## config.mk

```make
export PLATFORM = asap7
export DESIGN_NAME = mul_sched
export DESIGN_NICKNAME = d
export VERILOG_FILES = /design/src/rtl/mul_sched.sv
export SDC_FILE = /design/constraint.sdc
export NUM_CORES = 1
export LEC_CHECK = 0
export BUFFER_PORTS_ARGS = -buffer_cell BUFx4_ASAP7_75t_R
export CAP_MARGIN = 20
export CORE_ASPECT_RATIO = 0.5
export CORE_MARGIN = 2.5
export CORE_UTILIZATION = 40
export CORNER = BC
export DETAILED_ROUTE_END_ITERATION = 10
export GPL_ROUTABILITY_DRIVEN = 0
export GPL_TIMING_DRIVEN = 0
export PLACE_DENSITY_LB_ADDON = 0.1
export SYNTH_ARGS = -nofsm -noshare
export SYNTH_HDL_FRONTEND = slang
export SYNTH_SLANG_ARGS = --single-unit
```

## constraint.sdc

```tcl
# times in ps, capacitances in fF
create_clock -name clk -period 515 [get_ports clk]
set_input_delay 25.75 -clock clk [delete_from_list [all_inputs] [get_ports clk]]
set_output_delay 25.75 -clock clk [all_outputs]
set_load 1 [all_outputs]
```

## src/rtl/mul_sched.sv

```systemverilog
// Two-requester arbiter in front of one iterative shift-add multiplier.
// A request is accepted in IDLE, multiplied over W RUN cycles and held in DONE until taken.
module mul_sched #(
    parameter int W = 4
) (
    input  logic           clk,
    input  logic           rst,
    input  logic           req0_valid,
    input  logic [W-1:0]   req0_a,
    input  logic [W-1:0]   req0_b,
    output logic           req0_ready,
    input  logic           req1_valid,
    input  logic [W-1:0]   req1_a,
    input  logic [W-1:0]   req1_b,
    output logic           req1_ready,
    output logic           rsp_valid,
    input  logic           rsp_ready,
    output logic [2*W-1:0] rsp_data,
    output logic           rsp_id,
    output logic           busy
);

    localparam int CW = (W > 1) ? $clog2(W) : 1;

    localparam logic [1:0] IDLE = 2'd0;
    localparam logic [1:0] RUN  = 2'd1;
    localparam logic [1:0] DONE = 2'd2;

    logic [1:0]     state;
    logic [W-1:0]   op_a;
    logic [W-1:0]   op_b;
    logic [CW-1:0]  cnt;
    logic [2*W-1:0] acc;
    logic [2*W-1:0] ext_a;
    logic           id;
    logic           last;
    logic           grant0;
    logic           grant1;

    // last==1 means requester 1 was granted last, so requester 0 wins a tie
    always_comb begin
        grant0 = 1'b0;
        grant1 = 1'b0;
        if (!rst && state == IDLE) begin
            if (req0_valid && (!req1_valid || last)) begin
                grant0 = 1'b1;
            end else if (req1_valid) begin
                grant1 = 1'b1;
            end
        end
    end

    assign req0_ready = grant0;
    assign req1_ready = grant1;
    assign busy       = (state != IDLE);
    assign rsp_valid  = (state == DONE);
    assign rsp_data   = rsp_valid ? acc : '0;
    assign rsp_id     = rsp_valid & id;
    assign ext_a      = {{W{1'b0}}, op_a};

    always_ff @(posedge clk or posedge rst) begin
        if (rst) begin
            state <= IDLE;
            op_a  <= '0;
            op_b  <= '0;
            cnt   <= '0;
            acc   <= '0;
            id    <= 1'b0;
            last  <= 1'b1;
        end else begin
            case (state)
                IDLE: begin
                    if (grant0 || grant1) begin
                        op_a  <= grant1 ? req1_a : req0_a;
                        op_b  <= grant1 ? req1_b : req0_b;
                        id    <= grant1;
                        last  <= grant1;
                        acc   <= '0;
                        cnt   <= '0;
                        state <= RUN;
                    end
                end
                RUN: begin
                    if (op_b[cnt]) begin
                        acc <= acc + (ext_a << cnt);
                    end
                    cnt <= cnt + 1'b1;
                    if (cnt == CW'(W - 1)) begin
                        state <= DONE;
                    end
                end
                DONE: begin
                    if (rsp_ready) begin
                        state <= IDLE;
                    end
                end
                default: state <= IDLE;
            endcase
        end
    end

endmodule

```

* Yosys cells after proc, flatten, opt, wreduce, memory -nomap -nowiden
Cells that the tools add are included.
** Word-level totals
- Output and inout bits :: 13
- Input port bits :: 21
- Bits in registers :: 22
- Logic and storage cells :: 51
** Cells by class
- Bitwise logic cells :: 1
- Shift operators :: 1
- Eq/ne operators :: 7
- Magnitude comparators :: 1
- Reductions and logical operators :: 13
- Multiplexer cells :: 19
- Add/subtract/negate cells :: 2
** Operator list (count)
- $mux 8 :: 3
- $pmux 8 s2 :: 1
- $add 8x8->8 :: 1
- $mux 2 :: 4
- $mux 4 :: 2
- $shl 4x2->8 :: 1
- $mux 1 :: 6
- $pmux 2 s3 :: 1
- $reduce_and 3->1 :: 2
- $eq 2x2->1 const B :: 2
- $ne 2x1->1 const B :: 2
- $ne 2x2->1 const B :: 2
- $pmux 2 s2 :: 1
- $reduce_and 2->1 :: 2
- $reduce_bool 2->1 :: 2
- $lt 2x3->1 const B :: 1
- $add 2x1->2 const B :: 1
- $bmux 1 s2 :: 1
- $eq 2x1->1 const B :: 1
- $logic_and 1x1->1 :: 2
- $logic_not 1->1 :: 2
- $logic_not 2->1 :: 1
- $logic_or 1x1->1 :: 2
- $and 1x1->1 :: 1

* Logic depth before layout (Yosys ltp)
Gate-level depths: netlist (run 1).
- Depth after elaboration :: 8
- Mapped depth :: 12

* Worst setup path after synthesis (run 1)
No wires, ideal clock.
- Kind :: flip-flop to flip-flop
- Start :: register cnt[1]
- End :: register acc[6]
- Path buffers :: 2
- Cell stages (with the launch flop) :: 12
- Arrival time :: 266.6 ps
- Path slack :: 233.9 ps
- Setup time :: 14.5 ps
- Data required time :: 500.5 ps
- Period minus slack after synthesis :: 281.1 ps
- Path through :: DFFASRHQNx1 -> BUFx6f -> BUFx3 -> OA211x2 -> FAx1 -> INVx1 -> OA33x2 -> AO32x1 -> MAJx2 -> AOI21x1 -> AND3x1 -> OR3x2
** On the way
- Longest elaborated chain between the ends :: 4
- Elaborated cells on any way between the ends :: 8
- Those cells by class :: add/sub: 1; eq/ne: 1; shift: 1; mux: 4; reduce/logical: 1
** Ends and longest elaborated chain
- start, declared :: RTL line 32 : logic [CW-1:0] cnt;
- start signal, assigned :: RTL line 87 : cnt <= cnt + 1'b1;
- $shl 4x2->8 or $bmux 1 s2 (tied branches) :: RTL line 85, 84
- $add 8x8->8 or $mux 1 (tied branches) :: RTL line 85, 84
- $mux 8 or $ne 2x2->1 (tied branches)
- $pmux 8 s2 or $reduce_and 3->1 (tied branches)
- end signal, assigned :: RTL line 85 : acc <= acc + (ext_a << cnt);
- end, declared :: RTL line 33 : logic [2*W-1:0] acc;
Parallel ways exist; a longest one is shown, timed or not. The select of a mux whose other input is x is not followed.
A chain may end at the register's enable or synchronous reset.

* Worst setup path in the final report (run 1)
Ends and elaborated chain as after synthesis.

==> flow_metrics.tcl, run 1 <==
set metrics [dict create \
    status "finished, final reports clean" \
    fin_skew_ps 2.92 \
    timing.rr.end "acc[6]$_DFFE_PP0P_" \
    startpoint_type "register" \
    path_clk_slew_ps 20 \
    core_um2 56.5 \
    grt_overflow_total 0 \
    reg2reg_slack_ps 216 \
    instances_no_fill 283 \
    synth_area_leaders "DFFASRHQNx1 (34%), NAND2x1 (5.3%), OA211x2 (5.2%)" \
    fin_nets 268 \
    power_density_mw_per_mm2 18600 \
    pwr-share-comb_pct 69.6 \
    cts_tree "done" \
    area_growth_syn_to_layout_pct 23.7 \
    die_x_um 16.1 \
    grt_max_degree 23 \
    slew-limit-headroom_pct 56.0 \
    first_global_vias 1708 \
    syn_area_um2 24.6 \
    clk_latency_ps 41 \
    synth.most_common_cell "DFFASRHQNx1" \
    io_pins 34 \
    finalWirelength_um 556 \
    drc 0 \
    row_count 19 \
    hold_class "in -> reg" \
    root_buffer "BUFx4" \
    drtAntennaViolNets 0 \
    setup_viol 0 \
    reg2reg_depth 11 \
    synth_async_sr_flop_share_pct 100 \
    track_usage_pct 4.00 \
    clock_path_buffers 2 \
    holdWs_ps 2.31 \
    pwr-share-clk_pct 6.6 \
    grt_pass1_wl_um 876 \
    p_int_w 0.000311 \
    crit_family "compound AO/OA/AOI/OAI gates" \
    path_class "reg -> reg" \
    num_vias 1880 \
    synth_cells 186 \
    place_ws_ps 221 \
    tns_ps 0 \
    critPathBufInv 3 \
    maxSlewViolCount 0 \
    hpwl_um 455 \
    fillers 326 \
    power.share.switching_pct 45.1 \
    avgSynthCellArea_um2 0.132 \
    start_util_pct 43.6 \
    wl_per_cell_um 1.96 \
    drive_above_1_share_pct 37.6 \
    io_buffers 33 \
    seqPwrFrac_pct 23.8 \
    endpoint "acc[6]$_DFFE_PP0P_" \
    end_kind "register" \
    cp_max_fo 10 \
    yosysTopAreaCellShare_pct 33.9 \
    yosysWarnings 1 \
    rsz0062_at_grt "false" \
    synth-seq-area-share_pct 33.9 \
    ctsResizeCount 0 \
    die_h_um 10.5 \
    die-area_um2 170 \
    crit_path_start "cnt[1]$_DFFE_PP0P_" \
    ys_ff_latch 22 \
    dp.cells 278 \
    cp.arrival_ps 328 \
    cts_setup_buffers 0 \
    synth_top_flop_cell "DFFASRHQNx1" \
    crit_path_cell_trace "BUFx6f > BUFx3 > OA211x2 > FAx1 > INVx1 > OA33x2 > AO32x1 > MAJx2 > AOI21x1 > AND3x1 > OR3x2" \
    max_cap_violations 0 \
    finalCritPeriodShare_pct 58.0 \
    drt_iter0_drc 21 \
    layout_min_cycle_time_ps 299 \
    p_sw_w 0.000256 \
    cts_buffers 3 \
    synthDistinctLibCells 35 \
    first_pass_iters 4 \
    htreeDepth 1 \
    fin_ws_ps 216 \
    finalInstanceArea_um2 30.5 \
    max_slew.worst_pin.slew_ps 141 \
    vdd_drop_max_uv 7590 \
    antenna_cells 0 \
    post_dp_cell_area_um2 30.0 \
    synth_common_cells "DFFASRHQNx1 (22), INVx1 (21), NAND2x1 (15), AND3x1 (14)" \
    crit_cells 11 \
    power.leakage_nw 16.5 \
    fmax_ghz 3.35 \
    cpPeakStageDelay_ps 49 \
    yosys.area.top_type "DFFASRHQNx1" \
    via_per_inst 6.64 \
    critPathSlowestCell "DFFASRHQNx1" \
    hold_violations 0 \
    cts_sinks 22 \
    cp.required_ps 544 \
    reg2reg_from "cnt[1]$_DFFE_PP0P_" \
]
[per-stage QoR]
step           utilization [%]  total power, W
2_1_floorplan                -        0.000480
3_3_place_gp              53.1        0.000528
3_5_place_dp              53.1        0.000533
4_1_cts                   53.9        0.000570
5_1_grt                   53.9        0.000590
6_report                  53.9        0.000567
[cell type report]
cell class / instances / area, um2 / share of cell area (%)
tap: 38 / 1.11 / 3.64
sequential: 22 / 8.34 / 27.4
inverter: 23 / 1.05 / 3.44
timing repair buffer: 34 / 3.44 / 11.3
clock inverter: 1 / 0.0729 / 0.239
multi-input combinational: 131 / 14.3 / 46.8
tie: 22 / 0.962 / 3.16
buffer: 9 / 0.919 / 3.01
clock buffer: 3 / 0.306 / 1.00
[placed cells by master (no fill, tap or decap), types with 3 or more instances in the layout]
cell type / netlist / routed
BUFx4: 0 / 36
DFFASRHQNx1: 22 / 22
TIEHIx1: 1 / 22
INVx1: 21 / 21
NAND2x1: 15 / 15
AND3x1: 14 / 14
NOR2x1: 11 / 11
OA211x2: 11 / 11
AO21x1: 11 / 11
AND2x2: 6 / 6
OA21x2: 6 / 6
OAI21x1: 6 / 6
OR3x1: 5 / 5
AO221x1: 5 / 5
AO22x1: 5 / 5
OR2x2: 5 / 5
XNOR2x2: 5 / 5
AOI21x1: 4 / 4
BUFx2: 3 / 4
OAI22x1: 4 / 4
BUFx6f: 3 / 3
BUFx3: 3 / 3
OA22x2: 3 / 3
MAJx2: 3 / 3
[per-layer routing]
layer  vias up  wire length [um]  track usage (%)
M1         749                 -                -
M2        1027               235             9.29
M5           2                24             1.32
M6           0                 0                0
M4          17                65             2.23
M7           -                 0                0
M3          85               231             6.76
[cell families after synthesis]
kind of cell	synth area share, %
compound gates	28.8
flops	33.9
other cells	0.178
buf+inv	7.99
xor+xnor	3.26
simple gates	23.4
fa+ha+maj	2.43
[power by group through the flow]
stage          Combinational [W]  Clock (W)  Sequential, W
3_3_place_gp            0.000392          0       0.000136
2_1_floorplan           0.000346          0       0.000134
6_report                0.000394  0.0000373       0.000135
5_1_grt                 0.000413  0.0000396       0.000137
4_1_cts                 0.000397  0.0000382       0.000135
3_5_place_dp            0.000396          0       0.000137
[sequential cells by signal (all words and copies together), names as in the netlist]
signal,flops
id,1
op_a,4
acc,8
last,1
cnt,2
state,2
op_b,4
[timing repair]
action / in CTS / in global routing
hold buffers: 1 / 0
hold endpoints to repair: 1 / 0
endpoints found under the setup margin: 0 / 0
[worst min path at each step]
stage / slack (ps) / cells past startpoint / from / end
floorplan: 21 / 1 / rsp_ready / state[1]$_DFFE_PP0P_
global route: 1 / 2 / req0_b[1] / op_b[1]$_DFFE_PP0P_
finish: 2 / 2 / req0_b[0] / op_b[0]$_DFFE_PP0P_
detailed placement: 38 / 2 / rsp_ready / state[1]$_DFFE_PP0P_
CTS: 3 / 2 / req0_b[1] / op_b[1]$_DFFE_PP0P_
global placement: 38 / 2 / rsp_ready / state[1]$_DFFE_PP0P_
No activity file was read; power rests on OpenSTA's default activity.
==> run 2, diff against run 1 <==
- clock period: 515 -> 280 ps (I/O delays scaled with it)
==> run 2 against run 1 <==
Compared with the run above: register-to-register slack worse by 210 ps; critical endpoint unchanged; largest power group unchanged; combinational power increased by 87%; worst hold slack got worse by 1.4 ps; critical path depth decreased by 1; sequential power rose by 83%.
==> flow_metrics.tcl, run 2 (same netlist as run 1, synthesis figures left out) <==
set metrics [dict create \
    path_class "reg -> reg" \
    reg2reg_slack_ps 9 \
    dr_wl_m4_um 81 \
    post_dp_cell_area_um2 30.0 \
    cp_max_fo 19 \
    fin_nets 277 \
    grt_overflow_total 0 \
    grt_pass1_wl_um 897 \
    clock_path_buffers 2 \
    slew-limit-headroom_pct 55.3 \
    drt_iter0_drc 59 \
    ctsResizeCount 0 \
    power_density_mw_per_mm2 33800 \
    hold_violations 0 \
    hold_class "in -> reg" \
    layout_min_cycle_time_ps 271 \
    m2_length_um 223 \
    first_pass_iters 4 \
    hp-start "rst" \
    final_util_pct 55.1 \
    die_x_um 16.1 \
    htreeDepth 1 \
    via_per_inst 6.66 \
    cp.arrival_ps 301 \
    power.leakage_nw 17.0 \
    clk_latency_ps 40 \
    finalCritPeriodShare_pct 96.7 \
    final_common_cell "BUFx4" \
    max_cap_violations 0 \
    cts_tree "done" \
    drc 0 \
    holdWs_ps 0.951 \
    track_usage_pct 4.05 \
    first_global_vias 1791 \
    row_count 19 \
    largest_reg_flops 8 \
    die-area_um2 170 \
    finalWirelength_um 563 \
    wl_per_cell_um 1.93 \
    top_regs "acc (8), op_a (4), op_b (4)" \
    io_pins 34 \
    hpwl_um 464 \
    maxSlewViolCount 0 \
    drive_above_1_share_pct 39.8 \
    fmax_ghz 3.69 \
    cp.required_ps 310 \
    antenna_cells 0 \
    grt_max_degree 23 \
    die_h_um 10.5 \
    root_buffer "BUFx4" \
    area_growth_syn_to_layout_pct 26.5 \
    layout_common_cells "BUFx4 (36), DFFASRHQNx1 (22), TIEHIx1 (22)" \
    fillers 325 \
    num_vias 1946 \
    setup_viol 0 \
    wl_m3_um 237 \
    crit_path_start "cnt[1]$_DFFE_PP0P_" \
    max_slew.worst_pin.slew_ps 143 \
    fin_skew_ps 2.33 \
    start_util_pct 43.6 \
    vdd_drop_max_uv 13800 \
    startpoint_type "register" \
    io_buffers 33 \
    top_register "acc" \
    dp.cells 278 \
    status "finished, final reports clean" \
    power_w 0.00105 \
    core_um2 56.5 \
    end_kind "register" \
    cts_sinks 22 \
    path_clk_slew_ps 20 \
    finalInstanceArea_um2 31.1 \
    reg2reg_from "cnt[1]$_DFFE_PP0P_" \
    cts_buffers 3 \
    instances_no_fill 292 \
    rsz0062_at_grt "false" \
    drtAntennaViolNets 0 \
]
[run 2: changes by cell type in the layout (fill, tap and decap cells not counted)]
cell	previous run	this run
BUFx2	4	12
BUFx3	3	4
[run 2: final cells by class]
class                           count  area [um2]  share of cell area (%)
Buffer                              7       0.758                    2.43
Clock buffer                        3       0.306                   0.983
Clock inverter                      1      0.0729                   0.234
Inverter                           23        1.05                    3.37
Multi-Input combinational cell    131        14.3                    45.8
Sequential cell                    22        8.34                    26.8
Tap cell                           38        1.11                    3.56
Tie cell                           22       0.962                    3.09
Timing Repair Buffer               45        4.27                    13.7
[run 2: per-stage QoR]
step	setup TNS, ps	setup WS [ps]
3_3_place_gp	-9.64	-9.64
4_1_cts	0	9.20
6_report	0	9.32
2_1_floorplan	0	1.90
5_1_grt	0	0.635
3_5_place_dp	-12.4	-12.4
[run 2: routing by layer]
metal  share of wire, %  vias up  GRT usage (%)
M1                    -      767              -
M2                   40     1036           9.18
M3                   42      123           6.96
M4                   14       18           2.50
M5                  3.7        2           1.23
M6                    0        0              0
M7                    0        -              0
[run 2: final timing paths]
check,endpoint,cells past startpoint
min reg2reg,last$_DFFE_PP1P_,1
min in group asynchronous,id$_DFFE_PP0P_,2
max,acc[6]$_DFFE_PP0P_,10
max reg2reg,acc[6]$_DFFE_PP0P_,10
max in group asynchronous,last$_DFFE_PP1P_,2
min,last$_DFFE_PP1P_,3
[run 2: critical path, cell delays in order, from the launching register on]
cell and delay, ps:
DFFASRHQNx1 48, BUFx6f 23, OA211x2 34, FAx1 21, INVx1 14, OA33x2 26, AO32x1 26, MAJx2 22
AOI21x1 12, AND3x1 19, OR3x2 12
[run 2: timing repair]
action / CTS / global route
endpoints found under the setup margin: 1 / 0
setup buffers: 2 / 0
hold endpoints to repair: 6 / 0
hold buffers: 10 / 0
[run 2: report_power, final]
part	internal (W)	total (W)	switching (W)
combinational	0.000358	0.000736	0.000378
sequential	0.000195	0.000247	0.0000522
clock	0.0000278	0.0000690	0.0000411
==> run 3, diff against run 2 <==
- MAX_ROUTING_LAYER: not set -> M5
==> run 3 against run 2 <==
Compared with the run above: worst setup slack worse by 0.71 ps; non-clock buffer count is the same; critical path depth stayed put; fmax is 0.26% lower; utilization is the same.
==> flow_metrics.tcl, run 3 (same netlist as run 1, synthesis figures left out) <==
set metrics [dict create \
    grt_overflow_total 0 \
    die-area_um2 170 \
    cts_sinks 22 \
    wl_per_cell_um 1.93 \
    largest_reg_flops 8 \
    ctsResizeCount 0 \
    drc 0 \
    top_register "acc" \
    finalWirelength_um 564 \
    power_density_mw_per_mm2 33800 \
    crit_path_cell_trace "BUFx6f > OA211x2 > FAx1 > INVx1 > OA33x2 > AO32x1 > MAJx2 > AOI21x1 > AND3x1 > OR3x2" \
    io_pins 34 \
    power_w 0.00105 \
    cp_max_fo 19 \
    critPathSlowestCell "DFFASRHQNx1" \
    grt_max_degree 23 \
    clk_latency_ps 40 \
    multi_input_area_um2 14.3 \
    clock_path_buffers 2 \
    die_x_um 16.1 \
    path_clk_slew_ps 20 \
    cts_tree "done" \
    start_util_pct 43.6 \
    hpwl_um 464 \
    row_count 19 \
    final-seq-area_um2 8.34 \
    status "finished, final reports clean" \
    drtAntennaViolNets 0 \
    setup_viol 0 \
    vdd_drop_max_uv 13700 \
    fmax_ghz 3.68 \
    layout_common_cells "BUFx4 (36), DFFASRHQNx1 (22), TIEHIx1 (22)" \
    core_um2 56.5 \
    drive_above_1_share_pct 39.8 \
    power.leakage_nw 17.0 \
    antenna_cells 0 \
    reg2reg_depth 10 \
    first_pass_iters 4 \
    reg2reg_slack_ps 9 \
    max_slew.worst_pin.slew_ps 144 \
    cts_buffers 3 \
    whs_path_depth 3 \
    io_buffers 33 \
    fin_skew_ps 2.23 \
    fin_nets 277 \
    htreeDepth 1 \
    startpoint_type "register" \
    critPathBufInv 2 \
    slew-limit-headroom_pct 55.1 \
    layout_min_cycle_time_ps 271 \
    cp.arrival_ps 301 \
    timing.rr.end "acc[6]$_DFFE_PP0P_" \
    fillers 325 \
    max_cap_violations 0 \
    track_usage_pct 5.27 \
    drt_iter0_drc 65 \
    cpPeakStageDelay_ps 48 \
    area_growth_syn_to_layout_pct 26.5 \
    reg2reg_from "cnt[1]$_DFFE_PP0P_" \
    hold_class "in -> reg" \
    final_util_pct 55.1 \
    grt_pass1_wl_um 894 \
    via_per_inst 6.57 \
    first_global_vias 1807 \
    rsz0062_at_grt "false" \
    hp-start "rst" \
    crit_family "compound AO/OA/AOI/OAI gates" \
    top_regs "acc (8), op_a (4), op_b (4)" \
    finalCritPeriodShare_pct 96.9 \
    maxSlewViolCount 0 \
    num_vias 1919 \
    final_common_cell "BUFx4" \
    whs_endpoint "last$_DFFE_PP1P_" \
    hold_violations 0 \
    root_buffer "BUFx4" \
    end_kind "register" \
    die_h_um 10.5 \
    cp.required_ps 310 \
    path_class "reg -> reg" \
]
-- run 3: cell counts in the layout (fill, tap and decap cells not counted) --
No cell type changed its count.
-- run 3: repair_timing --
action	4_1_cts	5_1_grt
setup buffers	2	0
hold endpoints to repair	6	0
hold buffers	10	0
setup endpoints to repair	1	0
-- run 3: worst min-delay path: cells and delay by family --
kind                   cells  cell delay, ps
AND/OR/NAND/NOR            1              17
buffers and inverters      1              16
AO/OA/AOI/OAI              1               8
-- run 3: through the flow --
stage                     hold WS (ps)  area [um2]  setup slack [ps]  cells  TNS (ps)
after CTS                        0.550        31.1              9.12    292         0
after detailed placement          26.2        30.0             -12.4    278     -12.4
after global routing             0.944        31.1             0.709    292         0
final                            0.918        31.1              8.61    292         0
after floorplan                   8.89        25.5              1.90    207         0
after global placement            25.8        30.0             -9.71    278     -9.71
-- run 3: worst max path at each step --
stage | start | end | cells past startpoint | slack [ps]
after CTS | cnt[1]$_DFFE_PP0P_ | acc[6]$_DFFE_PP0P_ | 10 | 9
final | cnt[1]$_DFFE_PP0P_ | acc[6]$_DFFE_PP0P_ | 10 | 9
after global placement | cnt[1]$_DFFE_PP0P_ | acc[6]$_DFFE_PP0P_ | 11 | -10
after detailed placement | cnt[1]$_DFFE_PP0P_ | acc[6]$_DFFE_PP0P_ | 11 | -12
after floorplan | cnt[1]$_DFFE_PP0P_ | acc[6]$_DFFE_PP0P_ | 11 | 2
after global routing | cnt[1]$_DFFE_PP0P_ | acc[6]$_DFFE_PP0P_ | 10 | 0.7
-- run 3: routing by layer --
metal	global-route usage (%)	routed length, um	vias up
M7	-	0	-
M6	-	0	0
M5	1.27	22	0
M2	9.00	231	1045
M4	2.62	74	18
M3	6.98	235	89
M1	-	-	767
-- run 3: area by class of cell --
type,count,area share [%]
repair buffers,45,13.7
tie cells,22,3.09
plain buffers,7,2.43
multi-input cells,131,45.8
inverters,23,3.37
clock inverters,1,0.234
well taps,38,3.56
clock buffers,3,0.983
flip-flops and latches,22,26.8
-- run 3: power breakdown --
part | leakage, nW | total, W | internal [W] | switching [W]
registers | 2.48 | 0.000247 | 0.000195 | 0.0000523
clock network | 0.277 | 0.0000687 | 0.0000278 | 0.0000409
logic | 14.3 | 0.000737 | 0.000358 | 0.000379
total | 17.0 | 0.00105 | 0.000581 | 0.000472
